### src/rtl/tmr_pkg.sv
// Shared types and constants for the TMR fault monitor: FSM state encoding
// and bit positions inside the latched alarm cause vector.
package tmr_pkg;

  typedef enum logic {
    MONITOR = 1'b0,
    ALARM   = 1'b1
  } tmr_state_e;

  localparam int CAUSE_R1     = 0;
  localparam int CAUSE_R2     = 1;
  localparam int CAUSE_R3     = 2;
  localparam int CAUSE_UNCORR = 3;
  localparam int CAUSE_W      = 4;

  localparam int PERS_W = 4;

endpackage

### src/rtl/tmr_replica_tracker.sv
// Per-replica bookkeeping: saturating fault counter, persistence run counter
// and the sticky failed flag that the run counter sets.
module tmr_replica_tracker
  import tmr_pkg::*;
#(
  parameter int CNT_W   = 16,
  parameter int PERSIST = 4
) (
  input  logic             clk,
  input  logic             rst,
  input  logic             clear,
  input  logic             sample_en,
  input  logic             mism,
  input  logic             uncorr,
  output logic [CNT_W-1:0] fault_cnt,
  output logic             failed,
  output logic             fail_rise
);

  localparam logic [PERS_W-1:0] PERSIST_L = PERS_W'(PERSIST);
  localparam logic [CNT_W-1:0]  CNT_MAX   = {CNT_W{1'b1}};

  logic [PERS_W-1:0] pers;
  logic              hit;

  // An uncorrectable sample says nothing about which replica is at fault,
  // so it never advances the persistence run.
  assign hit       = sample_en && mism && !uncorr;
  assign fail_rise = hit && !failed && (pers == PERSIST_L - 4'd1);

  always_ff @(posedge clk or posedge rst) begin
    if (rst) begin
      fault_cnt <= '0;
      pers      <= '0;
      failed    <= 1'b0;
    end else if (clear) begin
      fault_cnt <= '0;
      pers      <= '0;
      failed    <= 1'b0;
    end else if (sample_en) begin
      if (mism && fault_cnt != CNT_MAX) begin
        fault_cnt <= fault_cnt + 1'b1;
      end
      if (!mism) begin
        pers <= '0;
      end else if (hit && pers != PERSIST_L) begin
        pers <= pers + 4'd1;
      end
      if (fail_rise) begin
        failed <= 1'b1;
      end
    end
  end

endmodule

### src/rtl/tmr_fault_monitor.sv
// Watches three replicas against the voted value, tracks per-replica faults
// and raises a latched alarm until software acknowledges it.
module tmr_fault_monitor
  import tmr_pkg::*;
#(
  parameter int WIDTH   = 128,
  parameter int CNT_W   = 16,
  parameter int PERSIST = 4
) (
  input  logic             clk,
  input  logic             rst,
  input  logic             sample_en,
  input  logic [WIDTH-1:0] q_1,
  input  logic [WIDTH-1:0] q_2,
  input  logic [WIDTH-1:0] q_3,
  input  logic [WIDTH-1:0] voted_q,
  input  logic             ack,
  input  logic             clear,
  output logic [CNT_W-1:0] fault_cnt_1,
  output logic [CNT_W-1:0] fault_cnt_2,
  output logic [CNT_W-1:0] fault_cnt_3,
  output logic [2:0]       replica_failed,
  output logic [3:0]       cause,
  output logic             irq,
  output tmr_state_e       dbg_state
);

  // sample_en is a one-sided qualifier: no back-pressure, every cycle with
  // sample_en=1 consumes q_1..q_3/voted_q on that rising edge.
  logic [2:0]         mism;
  logic               uncorr;
  logic [2:0]         fail_rise;
  logic [CAUSE_W-1:0] new_ev;
  tmr_state_e         state;

  assign mism[0] = (q_1 != voted_q);
  assign mism[1] = (q_2 != voted_q);
  assign mism[2] = (q_3 != voted_q);
  assign uncorr  = (q_1 != q_2) && (q_1 != q_3) && (q_2 != q_3);

  tmr_replica_tracker #(.CNT_W(CNT_W), .PERSIST(PERSIST)) u_trk_1 (
    .clk(clk), .rst(rst), .clear(clear), .sample_en(sample_en),
    .mism(mism[0]), .uncorr(uncorr), .fault_cnt(fault_cnt_1),
    .failed(replica_failed[0]), .fail_rise(fail_rise[0])
  );

  tmr_replica_tracker #(.CNT_W(CNT_W), .PERSIST(PERSIST)) u_trk_2 (
    .clk(clk), .rst(rst), .clear(clear), .sample_en(sample_en),
    .mism(mism[1]), .uncorr(uncorr), .fault_cnt(fault_cnt_2),
    .failed(replica_failed[1]), .fail_rise(fail_rise[1])
  );

  tmr_replica_tracker #(.CNT_W(CNT_W), .PERSIST(PERSIST)) u_trk_3 (
    .clk(clk), .rst(rst), .clear(clear), .sample_en(sample_en),
    .mism(mism[2]), .uncorr(uncorr), .fault_cnt(fault_cnt_3),
    .failed(replica_failed[2]), .fail_rise(fail_rise[2])
  );

  always_comb begin
    new_ev               = '0;
    new_ev[CAUSE_R1]     = fail_rise[0];
    new_ev[CAUSE_R2]     = fail_rise[1];
    new_ev[CAUSE_R3]     = fail_rise[2];
    new_ev[CAUSE_UNCORR] = sample_en && uncorr;
  end

  assign dbg_state = state;

  always_ff @(posedge clk or posedge rst) begin
    if (rst) begin
      state <= MONITOR;
      cause <= '0;
      irq   <= 1'b0;
    end else if (clear) begin
      state <= MONITOR;
      cause <= '0;
      irq   <= 1'b0;
    end else begin
      cause <= cause | new_ev;
      case (state)
        MONITOR: begin
          if (|new_ev) begin
            state <= ALARM;
            irq   <= 1'b1;
          end
        end
        ALARM: begin
          if (ack && !(|new_ev)) begin
            state <= MONITOR;
            irq   <= 1'b0;
          end
        end
        default: begin
          state <= MONITOR;
          irq   <= 1'b0;
        end
      endcase
    end
  end

endmodule

### config.mk
export PLATFORM = ihp-sg13g2
export DESIGN_NAME = tmr_fault_monitor
export DESIGN_NICKNAME = d
export VERILOG_FILES = /design/src/rtl/tmr_pkg.sv /design/src/rtl/tmr_replica_tracker.sv /design/src/rtl/tmr_fault_monitor.sv
export SDC_FILE = /design/constraint.sdc
export NUM_CORES = 1
export LEC_CHECK = 0
export BUFFER_PORTS_ARGS = -buffer_cell sg13g2_buf_1
export CAP_MARGIN = 10
export CORE_UTILIZATION = 53
export CTS_CLUSTER_DIAMETER = 40
export DETAILED_ROUTE_END_ITERATION = 10
export PLACE_DENSITY = 0.85
export SLEW_MARGIN = 5
export SYNTH_ARGS = -nofsm -noshare
export SYNTH_HDL_FRONTEND = slang
export SYNTH_HIERARCHICAL = 1
export SYNTH_SLANG_ARGS = --single-unit
### constraint.sdc
create_clock -name clk -period 2.8 [get_ports clk]
set_input_delay 0.56 -clock clk [delete_from_list [all_inputs] [get_ports clk]]
set_output_delay 0.56 -clock clk [all_outputs]
set_load 0.01 [all_outputs]
==> flow_metrics.env, run 1 <==
export IMPL_outcome="finished, violations left"
export IMPL_violations="fanout limit"
export IMPL_synthesis_area_sq_um=21520
export IMPL_yosysSeqAreaShare_pct=15.71
export IMPL_power_w=0.003959
export IMPL_crit_fanout=7
export IMPL_portBuffers=573
export IMPL_r2r_cells=5
export IMPL_synth_top_area_share_pct=37.10
export IMPL_drt_iter0_drc=2533
export IMPL_synth_area_leader_cell="xor2_1"
export IMPL_fin_skew_ns=0.01188
export IMPL_syn_instance_count=1536
export IMPL_dpl_worst_slack_ns=-0.2587
export IMPL_syn_nets=2053
export IMPL_cts_resized_gates=0
export IMPL_stdcell_area_sq_um=26110
export IMPL_yosysWarnings=6
export IMPL_cts_num_sinks=69
export IMPL_whs_path_depth=2
export IMPL_start_util_pct=54.44
export IMPL_power_density_nw_per_um2=151.6
export IMPL_setup_slack_ns=0.1033
export IMPL_fmax_mhz=370.8
export IMPL_hp_start="cause[3]"
export IMPL_slew_violations=0
export IMPL_ys_top_cells_by_count="550 x xor2_1, 195 x xnor2_1, 149 x nor4_1"
export IMPL_yosysMostFrequentCell="xor2_1"
export IMPL_grt_max_degree=17
export IMPL_ys_seq_elements=69
export IMPL_post_cts_repair_setup_buffers=0
export IMPL_dp_hpwl_mm=91.26
export IMPL_worst_r2r_setup_slack_ns=1.46
export IMPL_die_area_sq_um=55940
export IMPL_ys_top_cells_by_area="xor2_1 37%, dfrbpq_1 16%, xnor2_1 13%"
export IMPL_antenna_found_initial=0
export IMPL_htreeDepth=4
export IMPL_antenna_cells=0
export IMPL_timing_hold_ws_ns=0.2974
export IMPL_drv_fanout=1
export IMPL_cp_end_kind="register"
export IMPL_path_class="in2reg"
export IMPL_root_buffer="buf_8"
export IMPL_rsz0062_at_grt="false"
export IMPL_min_path_type="reg2reg"
export IMPL_drt_wirelength_per_cell_um=47.53
export IMPL_p_leak_nw=982.2
export IMPL_globalplace_congestion=0.8278
export IMPL_routed_wl_mm=101.1
export IMPL_grt_pass1_vias=15010
export IMPL_die_y_um=236.5
export IMPL_worstSetupStartpointType="input port"
export IMPL_tap_cells=0
export IMPL_maxSlewHeadroom_pct=78.25
export IMPL_nets=2636
export IMPL_cts_tree="done"
export IMPL_placementRows=52
export IMPL_ant_nets=0
export IMPL_hold_violations=0
export IMPL_ctsHoldBuffers=0
export IMPL_dr_pass1_iters=9
export IMPL_synth_avg_cell_area_sq_um=14.01
export IMPL_period_share_pct=96.31
export IMPL_clk_latency_ns=0.30
export IMPL_tightest_slew_ns=0.5453
export IMPL_ioPinCount=574
export IMPL_grt_overflow=0
export IMPL_via_per_inst=7.500
export IMPL_ys_types=33
export IMPL_hold_end="cause[3]"
export IMPL_num_vias=15960
export IMPL_path_clk_slew_ns=0.03
export IMPL_coreArea_sq_um=39530
export IMPL_vdd_ir_drop_max_uv=8894
export IMPL_cp_arrival_ns=2.85
export IMPL_fin_setup_tns_ns=0
export IMPL_drc=0
export IMPL_timing_rr_end="u_trk_3/fault_cnt[0]"
export IMPL_finalSetupViolCount=0
export IMPL_synth_main_ff_cell="dfrbpq_1"
export IMPL_place_area_sq_um=25270
export IMPL_dieWidth_um=236.5
export IMPL_rr_startpoint="u_trk_3/fault_cnt[7]"
export IMPL_grt_pass1_wl_mm=134.1
export IMPL_crit_required_ns=2.96
export IMPL_maxCapViolCount=0
export IMPL_syn_to_final_growth_pct=21.29
export IMPL_grt_use_total_pct=22.97
export IMPL_cts_max_path_buffers=2
export IMPL_period_minus_slack_ns=2.697
export IMPL_cts_buffers_inserted=17
export IMPL_final_layout_size_suffix_gt1_share_pct=2.444
layout by cell type (no fill, tap or decap), drive strengths merged:
cell	Yosys	routed
inv	77	88
nand2	24	24
o21ai	17	17
a21oi	33	33
or4	1	1
nand2b	16	16
xor2	550	550
a22oi	29	29
nor3	30	30
buf	72	653
nor2	58	58
and3	3	3
or3	6	6
a221oi	12	12
nor4	161	161
xnor2	195	195
a21o	3	3
and2	19	19
or2	3	3
nand4	104	104
mux2	6	6
dfrbpq	69	69
and4	12	12
nor2b	13	13
nand3	23	23
metal layers:
| metal | global-route usage (%) | wire, um | part of all wire (%) | vias to the layer above |
|---|---|---|---|---|
| Metal1 | - | - | - | 6505 |
| Metal2 | 46.67 | 36140 | 36 | 7417 |
| Metal3 | 36.39 | 43900 | 43 | 1788 |
| Metal4 | 8.466 | 17550 | 17 | 250 |
| Metal5 | 1.928 | 3555 | 3.5 | - |
registers in the layout (all words and copies together) (netlist names):
register / cells
u_trk_3/failed: 1
u_trk_1/pers: 4
u_trk_1/failed: 1
cause: 4
irq: 1
u_trk_3/fault_cnt: 16
u_trk_2/pers: 4
u_trk_1/fault_cnt: 16
u_trk_2/failed: 1
dbg_state: 1
u_trk_3/pers: 4
u_trk_2/fault_cnt: 16
through the flow:
step / utilization, % / cells
2_1_floorplan: - / 1536
5_1_grt: 66.04 / 2128
6_report: 66.04 / 2128
3_3_place_gp: 63.93 / 2100
4_1_cts: 65.98 / 2128
3_5_place_dp: 63.93 / 2100
worst max-delay path, cell delays in order:
cell and delay (ns):
buf_1 0.11, xnor2_1 0.16, nand4_1 0.26, nor2_1 0.12
nand4_1 0.14, nor4_1 0.49, buf_1 0.18, nand4_1 0.11
buf_2 0.15, nand2_1 0.10, nor4_1 0.09, nor2b_1 0.10
nor4_1 0.17, a221oi_1 0.11
power by group:
part | internal, W | total (W) | switching [W]
Clock | 0.000865 | 0.00124 | 0.000371
Sequential | 0.00134 | 0.00135 | 0.00000610
Combinational | 0.000510 | 0.00137 | 0.000861
kinds of logic after synthesis:
logic type	synth area share, %
muxes	0.5058
DFF	15.71
AOI/OAI and AO/OA	4.632
xor gates and xnor gates	50.25
buffers and inverters	6.028
and+or+nand+nor	22.88
worst max path at each step:
stage	cells after the start	slack, ns	start	to
after CTS	13	0.05	q_2[12]	irq
after detailed placement	13	-0.26	q_2[12]	irq
after global routing	13	0.006	q_2[12]	irq
after global placement	13	-0.20	q_2[12]	irq
after floorplan	13	0.52	q_1[119]	irq
final	14	0.10	q_2[62]	irq
final cells by class:
cell class | instances | area, sq um
multi-input combinational | 1318 | 16870
fill | 1991 | 13430
timing repair buffer | 636 | 4630
sequential | 69 | 3380
clock buffer | 17 | 749.3
inverter | 77 | 419.1
clock inverter | 11 | 59.88
Power figures use the tool's default switching activity.
==> run 2: changes to the inputs <==
Clock period 2.8 ns to 2.6 ns, I/O delays scaled along.
==> flow_metrics.env, run 2 (same netlist as run 1, synthesis figures left out) <==
export IMPL_outcome="finished, violations left"
export IMPL_violations="fanout limit"
export IMPL_globalplace_congestion=0.7995
export IMPL_final_cell_mix="784 x buf_1, 550 x xor2_1, 195 x xnor2_1"
export IMPL_via_per_inst=7.303
export IMPL_placementRows=52
export IMPL_rsz0062_at_grt="false"
export IMPL_fin_skew_ns=0.01177
export IMPL_hold_end="cause[2]"
export IMPL_r2r_cells=5
export IMPL_clkPwrFrac_pct=30.8
export IMPL_rr_startpoint="u_trk_2/fault_cnt[12]"
export IMPL_worstSetupStartpointType="input port"
export IMPL_path_class="in2reg"
export IMPL_drv_fanout=1
export IMPL_hold_violations=0
export IMPL_cts_max_path_buffers=2
export IMPL_ctsHoldBuffers=0
export IMPL_cpMaxStageDelayCell="nor4_1"
export IMPL_start_util_pct=54.44
export IMPL_nets=2814
export IMPL_final_common_cell="buf_1"
export IMPL_p_sw_w=0.001355
export IMPL_die_y_um=236.5
export IMPL_ant_nets=0
export IMPL_post_cts_repair_setup_buffers=0
export IMPL_grt_max_degree=17
export IMPL_stdcell_area_sq_um=27510
export IMPL_grt_pass1_vias=15580
export IMPL_fmax_mhz=385.0
export IMPL_htreeDepth=4
export IMPL_final_layout_size_suffix_gt1_share_pct=3.643
export IMPL_drt_wirelength_per_cell_um=44.66
export IMPL_dieWidth_um=236.5
export IMPL_routed_wl_mm=103.0
export IMPL_min_path_type="reg2reg"
export IMPL_worst_r2r_setup_slack_ns=1.23
export IMPL_cts_num_sinks=69
export IMPL_period_minus_slack_ns=2.597
export IMPL_metal2_usage_pct=46.77
export IMPL_crit_chain="buf_1 -> xnor2_1 -> nand4_1 -> nor4_1 -> nand2_1 -> nor4_1 -> buf_2 -> nand4_1 -> buf_2 -> nand2_1 -> nor4_2 -> nor2b_2 -> nor4_1 -> a221oi_1"
export IMPL_combinationalPowerShare_pct=35.6
export IMPL_cts_tree="done"
export IMPL_seqCellArea_sq_um=3380
export IMPL_use_metal3_pct=37.83
export IMPL_cts_resized_gates=0
export IMPL_vdd_ir_drop_max_uv=4679
export IMPL_clk_latency_ns=0.30
export IMPL_dr_pass1_iters=5
export IMPL_place_area_sq_um=26620
export IMPL_maxCapViolCount=0
export IMPL_multiInputGateArea_sq_um=16920
export IMPL_metal4_usage_pct=9.622
export IMPL_cts_buffers_inserted=17
export IMPL_coreArea_sq_um=39530
export IMPL_dp_hpwl_mm=93.05
export IMPL_critPathMaxStageDelay_ns=0.29
export IMPL_switching_share_pct=31.29
export IMPL_drt_iter0_drc=2367
export IMPL_grt_pass1_wl_mm=136.3
export IMPL_maxSlewHeadroom_pct=83.51
export IMPL_path_common_cell="nor4_1"
export IMPL_p_int_w=0.002973
export IMPL_p_seq_share_pct=33.6
export IMPL_syn_to_final_growth_pct=27.81
export IMPL_power_w=0.004329
export IMPL_drc=0
export IMPL_portBuffers=573
export IMPL_finalSetupViolCount=0
export IMPL_timing_rr_end="u_trk_2/fault_cnt[0]"
export IMPL_crit_fanout=4
export IMPL_grt_use_total_pct=23.33
export IMPL_whs_path_depth=2
export IMPL_num_vias=16840
export IMPL_antenna_found_initial=0
export IMPL_reg_top3="u_trk_1/fault_cnt x16, u_trk_2/fault_cnt x16, u_trk_3/fault_cnt x16"
export IMPL_period_share_pct=99.90
export IMPL_p_leak_nw=922.1
export IMPL_tap_cells=0
export IMPL_die_area_sq_um=55940
export IMPL_ioPinCount=574
export IMPL_grt_overflow=0
export IMPL_root_buffer="buf_8"
export IMPL_fillers=1874
export IMPL_crit_required_ns=2.75
export IMPL_hp_start="cause[2]"
export IMPL_cp_arrival_ns=2.75
export IMPL_antenna_cells=0
export IMPL_tightest_slew_ns=0.4136
export IMPL_slew_violations=0
export IMPL_power_density_nw_per_um2=157.4
export IMPL_cp_end_kind="register"
export IMPL_path_clk_slew_ns=0.03
export IMPL_grt_busiest_layer="Metal2"
-- run 2: cell types whose count changed in the layout (fill, tap and decap cells not counted) --
cell,before,now
nor4_1,147,143
nor2b_2,3,6
nor2b_1,10,7
buf_1,631,784
buf_4,1,3
nor4_2,14,18
buf_2,4,27
-- run 2: area by class of cell --
type | count | share of cell area [%]
clock buffer | 17 | 2.724
clock inverter | 11 | 0.2177
inverter | 77 | 1.524
multi-input combinational | 1318 | 61.51
sequential | 69 | 12.29
timing repair buffer | 814 | 21.73
-- run 2: critical path, delay by kind of cell --
kind / cells / cell delay, ns
AND/OR/NAND/NOR: 9 / 1.45
XOR/XNOR: 1 / 0.24
buffers and inverters: 3 / 0.42
AO/OA/AOI/OAI: 1 / 0.11
-- run 2: per-stage QoR --
step | worst slack, ns | utilization (%) | TNS [ns] | instances | hold slack (ns)
after global placement | -0.2475 | 67.34 | -1.583 | 2278 | 0.2816
after detailed placement | -0.2850 | 67.34 | -1.684 | 2278 | 0.2873
after global routing | 0.02350 | 69.58 | 0 | 2306 | 0.3125
after floorplan | 0.3603 | - | 0 | 1536 | 0.2931
final | 0.002726 | 69.58 | 0 | 2306 | 0.2960
after CTS | 0.008072 | 69.39 | 0 | 2306 | 0.2955
-- run 2: power groups by stage --
stage	clock (W)	combinational, W	sequential (W)
finish	0.00133	0.00154	0.00145
global placement	0	0.00141	0.00147
CTS	0.00134	0.00145	0.00145
detailed placement	0	0.00144	0.00147
global route	0.00139	0.00157	0.00145
floorplan	0	0.000683	0.00147
-- run 2: worst max path at each step --
stage             start   to  depth (start not counted)
6_report        q_3[83]  irq                         14
4_1_cts         q_2[39]  irq                         15
5_1_grt         q_3[34]  irq                         15
3_3_place_gp    q_2[39]  irq                         15
2_1_floorplan  q_1[119]  irq                         13
3_5_place_dp    q_2[39]  irq                         15
-- run 2: metal layers --
layer	part of all wire, %	vias to the layer above	wire, um
Metal1	-	6877	-
Metal2	35	7585	35590
Metal3	43	2010	44420
Metal4	19	368	19480
Metal5	3.4	-	3491
